File: src/rtl/energy_pkg.sv
// Shared types and default sizing for the HUD energy controller.
// Optional passive regeneration is enabled by defining ENERGY_REGEN_EN.
package energy_pkg;

    localparam int         DEF_NUM_CELLS         = 5;
    localparam logic [3:0] DEF_PROG_MAX          = 4'd15;
    localparam int         DEF_CELL_FLASH_FRAMES = 8;
    localparam int         DEF_REGEN_FRAMES      = 30;

    typedef enum logic [1:0] {
        IDLE  = 2'd0,
        ADD   = 2'd1,
        SPEND = 2'd2
    } energy_state_t;

    // Width needed for a down/up counter that must hold the value max_val.
    function automatic int cnt_width(input int max_val);
        int w;
        w = $clog2(max_val + 1);
        if (w < 1) begin
            w = 1;
        end else begin
            w = w;
        end
        return w;
    endfunction

endpackage

File: src/rtl/frame_tick_detect.sv
// Turns the FRAME_CLK level, sampled as data on CLK, into a one-cycle tick
// on each rising edge.
module frame_tick_detect (
    input  logic CLK,
    input  logic RESET_H,
    input  logic FRAME_CLK,
    output logic FrameTick
);

    logic r_cur;
    logic r_prev;

    // Two-stage sample of the frame strobe: current and previous level.
    always_ff @(posedge CLK) begin
        if (RESET_H) begin
            r_cur  <= 1'b0;
            r_prev <= 1'b0;
        end else begin
            r_cur  <= FRAME_CLK;
            r_prev <= r_cur;
        end
    end

    assign FrameTick = r_cur & ~r_prev;

endmodule

File: src/rtl/energy_controller.sv
// Energy bar state owner: gain (valid/ready), spend (req/ack/nack), unit-by-unit
// fill with carry into cells, and cell-complete flash. ENERGY_REGEN_EN adds regen.
module energy_controller
    import energy_pkg::*;
#(
    parameter int         NUM_CELLS         = DEF_NUM_CELLS,
    parameter logic [3:0] PROG_MAX          = DEF_PROG_MAX,
    parameter int         CELL_FLASH_FRAMES = DEF_CELL_FLASH_FRAMES
`ifdef ENERGY_REGEN_EN
    ,
    parameter int         REGEN_FRAMES      = DEF_REGEN_FRAMES
`endif
) (
    input  logic                 CLK,
    input  logic                 RESET_H,
    input  logic                 FRAME_CLK,
    input  logic                 GainValid,
    input  logic [3:0]           GainAmt,
    output logic                 GainReady,
    input  logic                 SpendReq,
    output logic                 SpendAck,
    output logic                 SpendNack,
    output logic [NUM_CELLS-1:0] EnergyDone,
    output logic [3:0]           EnergyProgress,
    output logic                 EnergyFull,
    output logic                 CellFlash
);

    localparam int                 FLASH_W    = cnt_width(CELL_FLASH_FRAMES);
    localparam logic [FLASH_W-1:0] FLASH_LOAD = FLASH_W'(CELL_FLASH_FRAMES);
    localparam logic [FLASH_W-1:0] FLASH_ONE  = FLASH_W'(1);

    energy_state_t        r_state;
    energy_state_t        w_state_nxt;
    logic [3:0]           r_pending;
    logic [3:0]           w_pending_nxt;
    logic [NUM_CELLS-1:0] r_done;
    logic [NUM_CELLS-1:0] w_done_nxt;
    logic [3:0]           r_prog;
    logic [3:0]           w_prog_nxt;
    logic                 r_full;
    logic                 r_gain_ready;
    logic                 r_ack;
    logic                 r_nack;
    logic                 w_ack_nxt;
    logic                 w_nack_nxt;
    logic [FLASH_W-1:0]   r_flash_cnt;
    logic                 w_frame_tick;
    logic                 w_apply;
    logic                 w_spend;
    logic [NUM_CELLS-1:0] w_unit_done;
    logic [3:0]           w_unit_prog;
    logic                 w_unit_cell;
    logic                 w_cell_done;

`ifdef ENERGY_REGEN_EN
    localparam int                 REGEN_W    = cnt_width(REGEN_FRAMES);
    localparam logic [REGEN_W-1:0] REGEN_LAST = REGEN_W'(REGEN_FRAMES - 1);
    localparam logic [REGEN_W-1:0] REGEN_ONE  = REGEN_W'(1);

    logic [REGEN_W-1:0] r_regen_cnt;
    logic               r_regen_pending;
    logic               w_regen_clr;
`endif

    frame_tick_detect u_frame_tick (
        .CLK       (CLK),
        .RESET_H   (RESET_H),
        .FRAME_CLK (FRAME_CLK),
        .FrameTick (w_frame_tick)
    );

    // Result of applying one energy unit to the current bar state.
    always_comb begin
        w_unit_done = r_done;
        w_unit_prog = r_prog;
        w_unit_cell = 1'b0;
        if (&r_done) begin
            w_unit_prog = 4'd0;
        end else if (r_prog >= PROG_MAX) begin
            w_unit_prog = 4'd0;
            w_unit_done = {r_done[NUM_CELLS-2:0], 1'b1};
            w_unit_cell = 1'b1;
        end else begin
            w_unit_prog = r_prog + 4'd1;
        end
    end

    // Main FSM: decides per cycle whether a unit is applied or a cell spent.
    always_comb begin
        w_state_nxt   = r_state;
        w_pending_nxt = r_pending;
        w_apply       = 1'b0;
        w_spend       = 1'b0;
        w_ack_nxt     = 1'b0;
        w_nack_nxt    = 1'b0;
`ifdef ENERGY_REGEN_EN
        w_regen_clr   = 1'b0;
`endif
        case (r_state)
            IDLE: begin
                // A spend request wins over a simultaneous gain offer.
                if (SpendReq) begin
                    w_state_nxt = SPEND;
                end else if (GainValid) begin
                    if (r_gain_ready) begin
                        w_pending_nxt = GainAmt;
                        w_state_nxt   = ADD;
                    end else begin
                        w_state_nxt = IDLE;
                    end
                end else begin
`ifdef ENERGY_REGEN_EN
                    if (r_regen_pending) begin
                        w_apply     = 1'b1;
                        w_regen_clr = 1'b1;
                    end else begin
                        w_apply = 1'b0;
                    end
`else
                    w_apply = 1'b0;
`endif
                end
            end
            ADD: begin
                if (r_pending != 4'd0) begin
                    w_apply       = 1'b1;
                    w_pending_nxt = r_pending - 4'd1;
                end else begin
                    w_pending_nxt = 4'd0;
                end
                if (r_pending <= 4'd1) begin
                    w_state_nxt = IDLE;
                end else begin
                    w_state_nxt = ADD;
                end
            end
            SPEND: begin
                if (r_done[0]) begin
                    w_spend   = 1'b1;
                    w_ack_nxt = 1'b1;
                end else begin
                    w_nack_nxt = 1'b1;
                end
                w_state_nxt = IDLE;
            end
            default: begin
                w_state_nxt   = IDLE;
                w_pending_nxt = 4'd0;
            end
        endcase
    end

    // Next bar contents; spending removes the top filled cell and keeps progress.
    always_comb begin
        w_done_nxt  = r_done;
        w_prog_nxt  = r_prog;
        w_cell_done = 1'b0;
        if (w_apply) begin
            w_done_nxt  = w_unit_done;
            w_prog_nxt  = w_unit_prog;
            w_cell_done = w_unit_cell;
        end else if (w_spend) begin
            w_done_nxt = r_done >> 1;
        end else begin
            w_done_nxt = r_done;
        end
    end

    // FSM, bar state and handshake output registers.
    always_ff @(posedge CLK) begin
        if (RESET_H) begin
            r_state      <= IDLE;
            r_pending    <= 4'd0;
            r_done       <= '0;
            r_prog       <= 4'd0;
            r_full       <= 1'b0;
            r_gain_ready <= 1'b0;
            r_ack        <= 1'b0;
            r_nack       <= 1'b0;
        end else begin
            r_state      <= w_state_nxt;
            r_pending    <= w_pending_nxt;
            r_done       <= w_done_nxt;
            r_prog       <= w_prog_nxt;
            r_full       <= &w_done_nxt;
            r_gain_ready <= (w_state_nxt == IDLE);
            r_ack        <= w_ack_nxt;
            r_nack       <= w_nack_nxt;
        end
    end

    // Flash counter: reloads on every cell completion, counts frame ticks down to 0.
    always_ff @(posedge CLK) begin
        if (RESET_H) begin
            r_flash_cnt <= '0;
        end else if (w_cell_done) begin
            r_flash_cnt <= FLASH_LOAD;
        end else if (w_frame_tick && (r_flash_cnt != '0)) begin
            r_flash_cnt <= r_flash_cnt - FLASH_ONE;
        end else begin
            r_flash_cnt <= r_flash_cnt;
        end
    end

`ifdef ENERGY_REGEN_EN
    // Regen timer: one outstanding regen unit at most; a new event outranks a same-cycle clear.
    always_ff @(posedge CLK) begin
        if (RESET_H) begin
            r_regen_cnt     <= '0;
            r_regen_pending <= 1'b0;
        end else if (w_frame_tick && (r_regen_cnt == REGEN_LAST)) begin
            r_regen_cnt     <= '0;
            r_regen_pending <= 1'b1;
        end else begin
            if (w_frame_tick) begin
                r_regen_cnt <= r_regen_cnt + REGEN_ONE;
            end else begin
                r_regen_cnt <= r_regen_cnt;
            end
            if (w_regen_clr) begin
                r_regen_pending <= 1'b0;
            end else begin
                r_regen_pending <= r_regen_pending;
            end
        end
    end
`endif

    assign GainReady      = r_gain_ready;
    assign SpendAck       = r_ack;
    assign SpendNack      = r_nack;
    assign EnergyDone     = r_done;
    assign EnergyProgress = r_prog;
    assign EnergyFull     = r_full;
    assign CellFlash      = (r_flash_cnt != '0);

endmodule

File: config.mk
export PLATFORM = asap7
export DESIGN_NAME = energy_controller
export DESIGN_NICKNAME = d
export VERILOG_FILES = /design/src/rtl/energy_pkg.sv /design/src/rtl/frame_tick_detect.sv /design/src/rtl/energy_controller.sv
export SDC_FILE = /design/constraint.sdc
export NUM_CORES = 1
export LEC_CHECK = 0
export ABC_CLOCK_PERIOD_IN_PS = 840
export BUFFER_PORTS_ARGS = -buffer_cell BUFx2_ASAP7_75t_R
export CAP_MARGIN = 20
export CORE_MARGIN = 1.2
export CORE_UTILIZATION = 25
export CORNER = TC
export CTS_BUF_LIST = BUFx4_ASAP7_75t_R BUFx8_ASAP7_75t_R
export DETAILED_ROUTE_END_ITERATION = 8
export REMOVE_ABC_BUFFERS = 1
export SYNTH_ARGS = -nofsm -noshare
export SYNTH_HDL_FRONTEND = slang
export SYNTH_SLANG_ARGS = --single-unit
File: constraint.sdc
# times in ps, capacitances in fF
create_clock -name CLK -period 840 [get_ports CLK]
set_clock_uncertainty 10 [all_clocks]
set_input_delay 84 -clock CLK [delete_from_list [all_inputs] [get_ports CLK]]
set_output_delay 84 -clock CLK [all_outputs]
set_load 2 [all_outputs]
=== Word level (Yosys, flattened, before mapping) ===
Index checks and enable logic that the tools add are counted.

* Multiplexer cells: 26
* Magnitude comparators: 2
* Equality and inequality tests: 5
* Bitwise operators: 3
* Reductions and logical operators: 11
* Add/subtract/negate cells: 3

{| class="wikitable"
|+ Operators with widths
! cell !! number
|-
| $mux 4 || 8
|-
| $mux 5 || 4
|-
| $pmux 4 s3 || 1
|-
| $mux 1 || 10
|-
| $reduce_and 5->1 || 2
|-
| $reduce_bool 4->1 || 2
|-
| $sub 4x1->4 const B || 2
|-
| $ne 2x2->1 const B || 3
|-
| $add 4x1->4 const B || 1
|-
| $ge 4x4->1 const B || 1
|-
| $le 4x1->1 const B || 1
|-
| $logic_not 2->1 || 2
|-
| $mux 2 || 2
|-
| $pmux 2 s2 || 1
|-
| $reduce_and 4->1 || 1
|-
| $reduce_or 2->1 || 2
|-
| $eq 2x1->1 const B || 1
|-
| $eq 2x2->1 const B || 1
|-
| $not 1->1 || 2
|-
| $reduce_bool 2->1 || 1
|-
| $and 1x1->1 || 1
|-
| $logic_and 1x1->1 || 1
|}

* Logic and storage cells: 62
* Register bits after elaboration: 25
* Bits of input ports: 9
* Output and inout bits: 14

=== Logic depth before layout (Yosys ltp) ===
Gate-level depths: netlist of the first run.

* Word-level depth: 5
* Mapped depth: 7
* Depth with buffers taken out: 5

=== Hierarchy ===
Synthesis of the first run repeated with hierarchy kept, for this count alone.

* Cells, all modules: 141
* Area total of the unflattened synthesis: 17.788 sq um

{| class="wikitable"
|+ By module, submodules not included
! module !! instances !! sequential area each (sq um) !! area each (sq um) !! cells each
|-
| energy_controller || 1 || 6.707 || 16.709 || 134
|-
| frame_tick_detect || 1 || 0.583 || 1.079 || 7
|}

=== Worst setup path before layout of the first run ===
OpenSTA, ideal clock, no wires.

* Path type: register to register
* Start: reg r_pending[1]
* End: reg r_done[3] (netlist: EnergyDone[3])
* Required time: 809.6 ps
* Stages on the path, launching flop included: 7
* Arrival time: 252.0 ps
* Setup slack: 557.6 ps
* Path buffers: 1
* Clock period less this slack: 282.4 ps
* Setup time: 20.4 ps
* Cells stage by stage: DFFHQNx1 AND4x2 OR5x1 BUFx6f OR3x1 OA211x2 NOR2x2

* Word-level cells in the longest chain between the ends: 4

{| class="wikitable"
|+ RTL lines
! element !! line !! source
|-
| start: declaration || energy_controller.sv:35 || <nowiki>logic [3:0] r_pending;</nowiki>
|-
| start signal: assignment || energy_controller.sv:183 || <nowiki>r_pending <= w_pending_nxt;</nowiki>
|-
| $reduce_bool 4->1 || energy_controller.sv:126 || <nowiki>if (r_pending != 4'd0) begin</nowiki>
|-
| $mux 1 || energy_controller.sv:126 ||
|-
| $mux 1 || -- ||
|-
| $mux 5 || energy_controller.sv:159 || <nowiki>if (w_apply) begin</nowiki>
|-
| end signal: assignment || energy_controller.sv:184 || <nowiki>r_done <= w_done_nxt;</nowiki>
|-
| end: declaration || energy_controller.sv:37 || <nowiki>logic [NUM_CELLS-1:0] r_done;</nowiki>
|}

Every way passes these cells.
A chain may end at the register's enable or synchronous reset.

=== Worst setup path after layout of the first run ===
* Start: reg r_state[1]
* End: reg r_full (netlist: EnergyFull)

* Word-level cells in the longest chain between the ends: 5
* Elaborated cells on any way between the ends: 7
* Classes of those cells: 2 x eq/ne; 4 x mux; 1 x reduce/logical

{| class="wikitable"
|+ RTL lines
! element !! line !! source
|-
| start: declaration || energy_controller.sv:33 || <nowiki>energy_state_t r_state;</nowiki>
|-
| start signal: assignment || energy_controller.sv:182 || <nowiki>r_state <= w_state_nxt;</nowiki>
|-
| $eq 2x2->1 || energy_controller.sv:100 || <nowiki>case (r_state)</nowiki>
|-
| $mux 1 || energy_controller.sv:100 ||
|-
| $mux 5 || energy_controller.sv:163 || <nowiki>end else if (w_spend) begin</nowiki>
|-
| $mux 5 * || energy_controller.sv:159 ||
|-
| $reduce_and 5->1 * || energy_controller.sv:186 || <nowiki>r_full <= &w_done_nxt;</nowiki>
|-
| end signal: assignment || energy_controller.sv:186 ||
|-
| end: declaration || energy_controller.sv:41 || <nowiki>logic r_full;</nowiki>
|}

Every way passes the cells marked *; elsewhere a longest branch is shown, timed or not.

==> results of run 1 <==
logic make-up (layout without fill, tap and decap cells):
logic type / Yosys count / after routing
AND/OR/NAND/NOR: 57 / 57
AO/OA/AOI/OAI: 30 / 30
flip-flops: 25 / 25
XOR/XNOR: 3 / 3
buffers and inverters: 29 / 49
worst max-delay path, cell delays in order, from the launching register on:
cell and delay (ps):
DFFHQNx1 94, INVx5 23, OR5x1 75, NOR2x2 26
AO221x1 36, AND4x2 36
cell usage after synthesis (all sizes together):
cell / instances
NOR3: 1
OR2: 6
AOI211: 1
INV: 23
OR3: 8
AO221: 1
NOR2: 8
OA211: 3
DFFHQN: 25
AND5: 2
AO32: 2
AOI21: 7
NAND3: 1
AND4: 7
OR4: 2
OAI21: 4
AND3: 7
AND2: 4
OA22: 1
XOR2: 1
NAND2: 9
BUF: 6
XNOR2: 2
OR5: 2
OA21: 4
AO21: 7
where the power goes:
group	leakage, uW	internal (uW)	switching (uW)
clock network	0.000460	7.12	11.5
registers	0.00551	35.7	0.946
logic	0.0131	2.36	2.76
total	0.0191	45.1	15.2
layout make-up:
type	instances	area [um^2]
fill	348	49.4
multi-input combinational	90	9.36
sequential	25	7.29
tap	62	1.81
inverter	23	1.06
clock buffer	3	0.306
timing repair buffer	22	1.60
clock inverter	1	0.0875
placed cells by master (no fill, tap or decap):
cell type  synthesis  routed
AND3x1             7       7
OR2x2              6       6
OA22x2             1       1
AND2x2             4       4
NOR2x1             6       6
AO21x1             7       7
OR5x1              2       2
INVx4              0       1
OAI21x1            4       4
AND5x1             2       2
OA21x2             4       4
AO221x1            1       1
BUFx4              0       3
AO32x1             2       2
NOR3x1             1       1
INVx5              1       1
NAND2x1            9       9
OR4x1              2       2
AND4x1             5       5
OR3x1              8       8
XOR2x2             1       1
AOI21x1            7       7
NAND3x1            1       1
XNOR2x2            2       2
DFFHQNx1          25      25
INVx1             22      22
AND4x2             2       2
NOR2x2             2       2
OA211x2            3       3
AOI211x1           1       1
BUFx2              3      22
worst paths after layout:
path | start | to
setup / recovery | r_state[1] | EnergyFull
hold / removal | FRAME_CLK | u_frame_tick.r_cur
setup reg to reg | r_state[1] | EnergyFull
hold reg to reg | u_frame_tick.r_cur | u_frame_tick.r_prev
sequential cells by signal, summed over array words and instances (netlist names):
register             cells
GainReady                1
r_pending                4
SpendNack                1
EnergyFull               1
r_flash_cnt              4
EnergyDone               5
EnergyProgress           4
r_state                  2
u_frame_tick.r_prev      1
SpendAck                 1
u_frame_tick.r_cur       1
metrics by stage:
step	instance area (um^2)	hold slack, ps	setup slack, ps	utilization	total power [uW]
floorplan	17.7	44.8	542	-	41.5
global placement	21.1	50.1	532	0.298	43.3
detailed placement	21.1	50.0	528	0.298	43.3
CTS	21.5	34.1	531	0.303	60.6
global route	21.5	33.0	521	0.303	62.0
finish	21.5	34.7	529	0.303	60.4
metal layers:
layer,wire (um),share of wire,GRT usage
M6,0,0,0
M3,155,0.45,0.0659
M5,9,0.026,0.00856
M2,153,0.44,0.0788
M4,25,0.073,0.0146
M7,0,0,0
==> impl_metrics.py, run 1 <==
metrics = {
    "worst_setup_path": {
        "cp_max_fo": 10,
        "cp_data_arrival_time_ps": 347,
        "worstRegToRegCells": 5,
        "crit_type": "reg2reg",
        "cp-end-kind": "flip-flop",
        "reg2reg_slack_ps": 529,
        "worst_ep_required_time_ps": 876,
        "worst_setup_path_start_kind": "flip-flop",
    },
    "clocking": {
        "numCtsBuffers": 3,
        "clock-sinks": 25,
        "cts_setup_buffers": 0,
        "insertion_delay_ps": 55,
        "clk_pin_slew_ps": 28,
        "ctsResizeCount": 0,
        "h-tree-depth": 1,
        "hold_buffers": 0,
        "cts_tree": "built",
        "clockRootBuffer": "BUFx4",
        "clk_path_buf_depth": 2,
    },
    "power_and_ir_drop": {
        "ir_drop_mv": 0.666,
        "p_per_area_nw_per_um2": 2810,
        "p_leak_uw": 0.0191,
    },
    "sta": {
        "fin_crit_ps": 311,
        "rsz0062_at_grt": "no",
        "post-route-period-util": 0.370,
        "setup-violations-final": 0,
        "fmax_ghz": 3.22,
        "relSlewSlack": 0.653,
        "finalMaxSlewViolations": 0,
        "hold_violations": 0,
        "worstMarginPinSlew_ps": 111,
        "setup_tns_ps": 0,
    },
    "finish": {
        "stdcell_count": 226,
        "drive_gt1_frac": 0.317,
        "final_nets": 174,
        "syn2layout_area_growth_pct": 17.5,
        "diodes": 0,
    },
    "synth": {
        "yosysSeqAreaShare": 0.398,
        "synth-simple-area-share": 0.302,
        "yosys.area_share.adder": 0,
        "synth.distinct_cells": 31,
        "synth_comb_area_leader": "simple AND/OR/NAND/NOR gates",
        "synth_top_area_share": 0.398,
        "syn_inst": 144,
        "syn_avg_cell_area_um2": 0.127,
        "ys_warn_count": 1,
        "synth_top_cell_by_area": "DFFHQNx1",
        "synth-compound-area-share": 0.183,
        "synth_area_leaders": "DFFHQNx1 (40%), INVx1 (5.3%), AOI21x1 (4.5%)",
        "synth_seq_cells": 25,
        "synthXorXnorAreaFrac": 0.0263,
        "synth_area_um2": 18.3,
    },
    "routing": {
        "routedWlPerCell_um": 1.52,
        "avgViaCountPerCell": 5.72,
        "dr.pass1.iters": 2,
        "routed_wl_um": 344,
        "vias": 1293,
        "drc": 0,
        "first_iter_violations": 43,
        "final_antenna_net_count": 0,
    },
    "hold_path": {
        "min_path_cells": 2,
        "worstHoldPathType": "in2reg",
    },
    "floorplan": {
        "initial_core_util": 0.258,
        "die_h_um": 11.0,
        "io_pins": 23,
        "core_um2": 71.0,
        "dieArea_um2": 120,
        "rows": 31,
        "die_x_um": 11.0,
    },
    "grt": {
        "grt_pass1_vias": 1211,
        "grt_pass1_wl_um": 553,
        "track_usage": 0.0345,
        "grt_max_degree": 16,
        "grt-ovfl-total": 0,
    },
    "run_status": {
        "status": "completed",
    },
    "placement": {
        "portBuffers": 22,
        "place.gp.congestion": 0.516,
        "hpwlAfterDp_um": 267,
        "dpl.cell_count": 222,
    },
    "run": {
        "cap_violations": 0,
    },
}
No activity file was read; power rests on OpenSTA's default activity.
==> run 2: changes to the inputs <==
ABC_AREA = 1   (was unset)
ABC_CLOCK_PERIOD_IN_PS = 270   (was 840)
clock period = 270 ps   (was 840 ps; I/O delays follow)
==> run 2 against run 1 <==
Compared with the run above:
- sequential cell count unchanged
- sequential power rose to 3.1 times the previous value
- hold slack got worse by 31 ps
- synthesized cell count is 19% higher
- core utilization is 2.1 points higher
- area after synthesis is 14% higher
- sequential share of layout area is 6.0 points lower
- cell area increased by 22%
- clock power rose to 3.2 times the previous value
- via count grew 10%
- fmax is 24% higher
- worst setup slack worse by 510 ps
- critical path type unchanged
- largest cell class unchanged
==> impl_metrics.py, run 2 <==
metrics = {
    "routing": {
        "first_iter_violations": 16,
        "routedWlPerCell_um": 1.28,
        "vias": 1422,
        "drc": 0,
        "avgViaCountPerCell": 5.08,
        "routed_wl_um": 358,
        "final_antenna_net_count": 0,
        "dr.pass1.iters": 2,
    },
    "floorplan": {
        "dieArea_um2": 133,
        "die_x_um": 11.6,
        "die_h_um": 11.6,
        "rows": 33,
        "initial_core_util": 0.259,
        "core_um2": 80.8,
        "io_pins": 23,
    },
    "placement": {
        "place.gp.congestion": 0.542,
        "dp_slack_ps": 17.2,
        "portBuffers": 22,
        "hpwlAfterDp_um": 293,
    },
    "power_and_ir_drop": {
        "intPower_uw": 148,
        "switchingPower_uw": 48.4,
        "p_comb_frac": 0.118,
        "switching_share": 0.246,
        "p_per_area_nw_per_um2": 7520,
        "p_leak_uw": 0.0235,
        "p_clk_frac": 0.306,
        "power_uw": 197,
        "power_frac_seq": 0.576,
        "ir_drop_mv": 2.32,
    },
    "worst_setup_path": {
        "worst_ep_required_time_ps": 303,
        "worst_setup_path_start_kind": "flip-flop",
        "crit_type": "reg2reg",
        "cp_max_fo": 10,
        "cp-end-kind": "flip-flop",
        "cp_data_arrival_time_ps": 284,
    },
    "run_status": {
        "status": "completed",
    },
    "sta": {
        "setup-violations-final": 0,
        "fin_crit_ps": 251,
        "relSlewSlack": 0.664,
        "setup_tns_ps": 0,
        "finalMaxSlewViolations": 0,
        "hold_violations": 0,
        "worst_slack_ps": 19.5,
        "rsz0062_at_grt": "no",
        "worstMarginPinSlew_ps": 108,
        "post-route-period-util": 0.928,
        "fmax_ghz": 3.99,
    },
    "finish": {
        "mostFrequentLayoutCell": "BUFx2",
        "postLayoutCoreUtil": 0.324,
        "largest_reg_flops": 5,
        "fillers": 384,
        "diodes": 0,
        "final_cell_mix": "BUFx2 (32), INVx1 (27), DFFHQNx1 (25)",
        "final_nets": 224,
        "syn2layout_area_growth_pct": 25.1,
        "drive_gt1_frac": 0.341,
    },
    "synth": {
        "synth_area_leaders": "DFFHQNx1 (35%), NOR2x1 (10%), AOI21x1 (9.5%)",
        "synth.distinct_cells": 25,
        "synthTopCellsByCount": "INVx1 (27), DFFHQNx1 (25), NOR2x1 (24)",
        "synth_top_cell_by_area": "DFFHQNx1",
        "synthArstFlopShare": 0,
        "synth_area_um2": 20.9,
        "synth-main-ff-cell": "DFFHQNx1",
        "yosysSeqAreaShare": 0.348,
        "syn_avg_cell_area_um2": 0.122,
        "yosysMostFrequentCell": "INVx1",
        "synth_top_area_share": 0.348,
        "ys_warn_count": 1,
        "synth_seq_cells": 25,
        "syn_inst": 172,
    },
    "grt": {
        "track_usage": 0.0337,
        "grt_pass1_wl_um": 588,
        "grt-ovfl-total": 0,
        "grt_max_degree": 14,
        "grt_pass1_vias": 1348,
    },
    "clocking": {
        "insertion_delay_ps": 54,
        "clk_pin_slew_ps": 27,
        "h-tree-depth": 1,
        "clock-sinks": 25,
        "clockRootBuffer": "BUFx4",
        "clk_path_buf_depth": 2,
        "cts_tree": "built",
        "numCtsBuffers": 3,
    },
    "hold_path": {
        "worstHoldPathType": "in2reg",
    },
    "run": {
        "cap_violations": 0,
    },
}
## run 2: changes by cell type in the layout (fill, tap and decap cells not counted), sizes merged, moves of 5 or more
cell   before  now
BUF        25   47
NOR2        8   27
AOI21       7   17
NAND2       9   19
OAI21       4   14
AND4        7    0
INV        24   31
OR2         6    0
OR3         8    3
## run 2: kinds of logic after synthesis
logic type | after synthesis | share of synthesized area
and+or+nand+nor | 64 | 0.299
xor gates and xnor gates | 5 | 0.0390
buffers and inverters | 36 | 0.0870
DFF | 25 | 0.348
AOI/OAI and AO/OA | 42 | 0.226
## run 2: final cells by class
cell class / count / area (um^2) / share of cell area
sequential: 25 / 7.29 / 0.278
multi-input combinational: 111 / 11.8 / 0.452
tap: 66 / 1.92 / 0.0735
clock buffer: 4 / 0.408 / 0.0156
timing repair buffer: 43 / 3.30 / 0.126
inverter: 31 / 1.44 / 0.0551
## run 2: path summary, 6_finish.rpt
| check | startpoint | to | slack [ps] | cells past startpoint |
|---|---|---|---|---|
| max | r_pending[0] | r_flash_cnt[1] | 19 | 6 |
| min | RESET_H | EnergyDone[4] | 4 | 3 |
| max reg2reg | r_pending[0] | r_flash_cnt[1] | 19 | 6 |
| min reg2reg | u_frame_tick.r_cur | u_frame_tick.r_prev | 46 | 1 |
## run 2: per-stage QoR
step                      cell area [um^2]  hold slack, ps  std cells
after floorplan                       20.6            11.7        167
after global placement                25.0            40.8        266
after detailed placement              25.0            41.1        266
after CTS                             26.2            4.04        280
after global routing                  26.2            5.12        280
final                                 26.2            3.57        280
## run 2: critical path, cell delays in order, from the launching register on
cell and delay (ps):
DFFHQNx1 68, NAND2x1 18, OAI21x1 55, NOR2x1 25, NAND2x1 24, NAND2x1 21
NOR2x1 16
## run 2: power groups by stage
| stage | Sequential, uW | Combinational [uW] | Clock [uW] |
|---|---|---|---|
| 5_1_grt | 114 | 24.7 | 64.2 |
| 3_5_place_dp | 118 | 20.9 | 0 |
| 3_3_place_gp | 118 | 20.7 | 0 |
| 4_1_cts | 113 | 23.4 | 61.5 |
| 6_report | 113 | 23.2 | 60.2 |
| 2_1_floorplan | 119 | 13.9 | 0 |
## run 2: routing by layer
layer	track usage	wire, um
M2	0.0813	165
M3	0.0596	156
M4	0.0166	31
M5	0.00733	5
M6	0	0
M7	0	0
## run 2: timing repair
item | CTS | global route
endpoints found under the setup margin | 0 | 0
resized for setup | 0 | 0
hold buffers | 10 | 0
setup buffers | 0 | 0
hold endpoints to repair | 13 | 0
==> run 3: changes to the inputs <==
ABC_CLOCK_PERIOD_IN_PS = 300   (was 270)
clock period = 300 ps   (was 270 ps; I/O delays follow)
==> run 3 against run 2 <==
Compared with the run above:
- sequential cell count stayed put
- cell count is 3.2% lower
- first-iteration DRC count is 75% higher
- critical path depth grew 1
- die area unchanged
- register-to-register slack gained 11 ps
- non-clock buffer count down 9
==> impl_metrics.py, run 3 (synthesized netlist as in run 2, its figures left out) <==
metrics = {
    "routing": {
        "first_iter_violations": 28,
        "drc": 0,
        "routed-wl-m3_um": 151,
        "final_antenna_net_count": 0,
        "avgViaCountPerCell": 5.02,
        "routed_wl_um": 343,
        "vias": 1361,
        "routedWlPerCell_um": 1.27,
        "dr_wl_m4_um": 24,
        "wl_m2_um": 162,
        "dr.pass1.iters": 2,
    },
    "sta": {
        "setup-violations-final": 0,
        "relSlewSlack": 0.652,
        "fin_crit_ps": 269,
        "finalMaxSlewViolations": 0,
        "setup_tns_ps": 0,
        "rsz0062_at_grt": "no",
        "fmax_ghz": 3.71,
        "post-route-period-util": 0.897,
        "hold_violations": 0,
        "worstMarginPinSlew_ps": 111,
    },
    "placement": {
        "place.gp.congestion": 0.528,
        "portBuffers": 22,
        "place_area_um2": 24.3,
        "hpwlAfterDp_um": 285,
    },
    "clocking": {
        "clockRootBuffer": "BUFx4",
        "numCtsBuffers": 3,
        "clk_path_buf_depth": 2,
        "cts_setup_buffers": 0,
        "cts_tree": "built",
        "clock-sinks": 25,
        "h-tree-depth": 1,
        "clk_pin_slew_ps": 28,
        "insertion_delay_ps": 55,
    },
    "run_status": {
        "status": "completed",
    },
    "finish": {
        "fillers": 414,
        "post-route-cell-area_um2": 25.4,
        "largest_reg_flops": 5,
        "final_cell_mix": "BUFx2 (31), INVx1 (27), DFFHQNx1 (25)",
        "diodes": 0,
        "syn2layout_area_growth_pct": 21.2,
        "final_nets": 215,
        "drive_gt1_frac": 0.312,
        "mostFrequentLayoutCell": "BUFx2",
        "multi_input_area_um2": 11.8,
        "register_area_um2": 7.29,
    },
    "grt": {
        "global_route.usage.m3": 0.0591,
        "track_usage": 0.0334,
        "grt_pass1_wl_um": 596,
        "gr-usage-m2": 0.0829,
        "grt-ovfl-total": 0,
        "grtUsagem4": 0.0148,
        "grt_pass1_vias": 1339,
        "top_usage_layer": "M2",
        "grt_max_degree": 15,
    },
    "floorplan": {
        "core_um2": 80.8,
        "dieArea_um2": 133,
        "die_h_um": 11.6,
        "rows": 33,
        "die_x_um": 11.6,
        "io_pins": 23,
        "initial_core_util": 0.259,
    },
    "worst_setup_path": {
        "crit_buf_inv": 1,
        "critPathMaxStageDelay_ps": 76,
        "crit_path_top_delay_cell": "DFFHQNx1",
        "cp-end-kind": "flip-flop",
        "crit_type": "reg2reg",
        "cp_data_arrival_time_ps": 313,
        "crit_family": "simple AND/OR/NAND/NOR gates",
        "worst_ep_required_time_ps": 343,
        "worstPathCellList": "INVx2 -> NOR2x1 -> OAI21x1 -> NAND3x1 -> AOI21x1 -> NAND2x2 -> NOR2x2",
        "cp_max_fo": 10,
        "worst_setup_path_start_kind": "flip-flop",
    },
    "power_and_ir_drop": {
        "ir_drop_mv": 1.99,
        "p_leak_uw": 0.0218,
        "p_per_area_nw_per_um2": 6740,
    },
    "run": {
        "cap_violations": 0,
    },
    "hold_path": {
        "worstHoldPathType": "in2reg",
    },
}
## run 3: path summary, 6_finish.rpt
path / startpoint / endpoint / slack (ps) / cells after the start
max: r_state[1] / EnergyFull / 31 / 7
max reg2reg: r_state[1] / EnergyFull / 31 / 7
min: RESET_H / EnergyDone[4] / 5 / 3
min reg2reg: u_frame_tick.r_cur / u_frame_tick.r_prev / 46 / 1
## run 3: layout make-up
class / count / area share
Multi-Input combinational cell: 111 / 0.466
Sequential cell: 25 / 0.287
Timing Repair Buffer: 34 / 0.0994
Tap cell: 66 / 0.0759
Inverter: 31 / 0.0569
Clock buffer: 3 / 0.0121
Clock inverter: 1 / 0.00230
## run 3: routing by layer
| layer | vias to the layer above | share of wire |
|---|---|---|
| M7 | - | 0 |
| M6 | 0 | 0 |
| M5 | 0 | 0.015 |
| M4 | 7 | 0.070 |
| M3 | 42 | 0.44 |
| M2 | 712 | 0.47 |
| M1 | 600 | - |
## run 3: power breakdown
group	internal, uW	leakage, uW	switching, uW
registers	100	0.00551	2.28
logic	7.98	0.0159	11.0
clock network	19.1	0.000409	30.1
total	128	0.0218	43.4
## run 3: repair_timing
| item | CTS | global route |
|---|---|---|
| gates resized for setup | 0 | 0 |
| hold endpoints to repair | 13 | 0 |
| hold buffers | 9 | 0 |
## run 3: metrics by stage
stage	cells	util	worst slack, ps	power, uW	hold WS, ps
2_1_floorplan	167	-	50.8	119	14.7
3_3_place_gp	258	0.301	32.4	124	43.6
3_5_place_dp	258	0.301	31.0	124	44.3
4_1_cts	271	0.314	30.4	173	6.16
5_1_grt	271	0.314	17.8	177	7.01
6_report	271	0.314	30.8	171	4.98
## run 3: worst reg2reg max path, stage delays in order, from the launching register on
cell and delay [ps]:
DFFHQNx1 76, INVx2 20, NOR2x1 22, OAI21x1 49, NAND3x1 41, AOI21x1 22
NAND2x2 19, NOR2x2 10
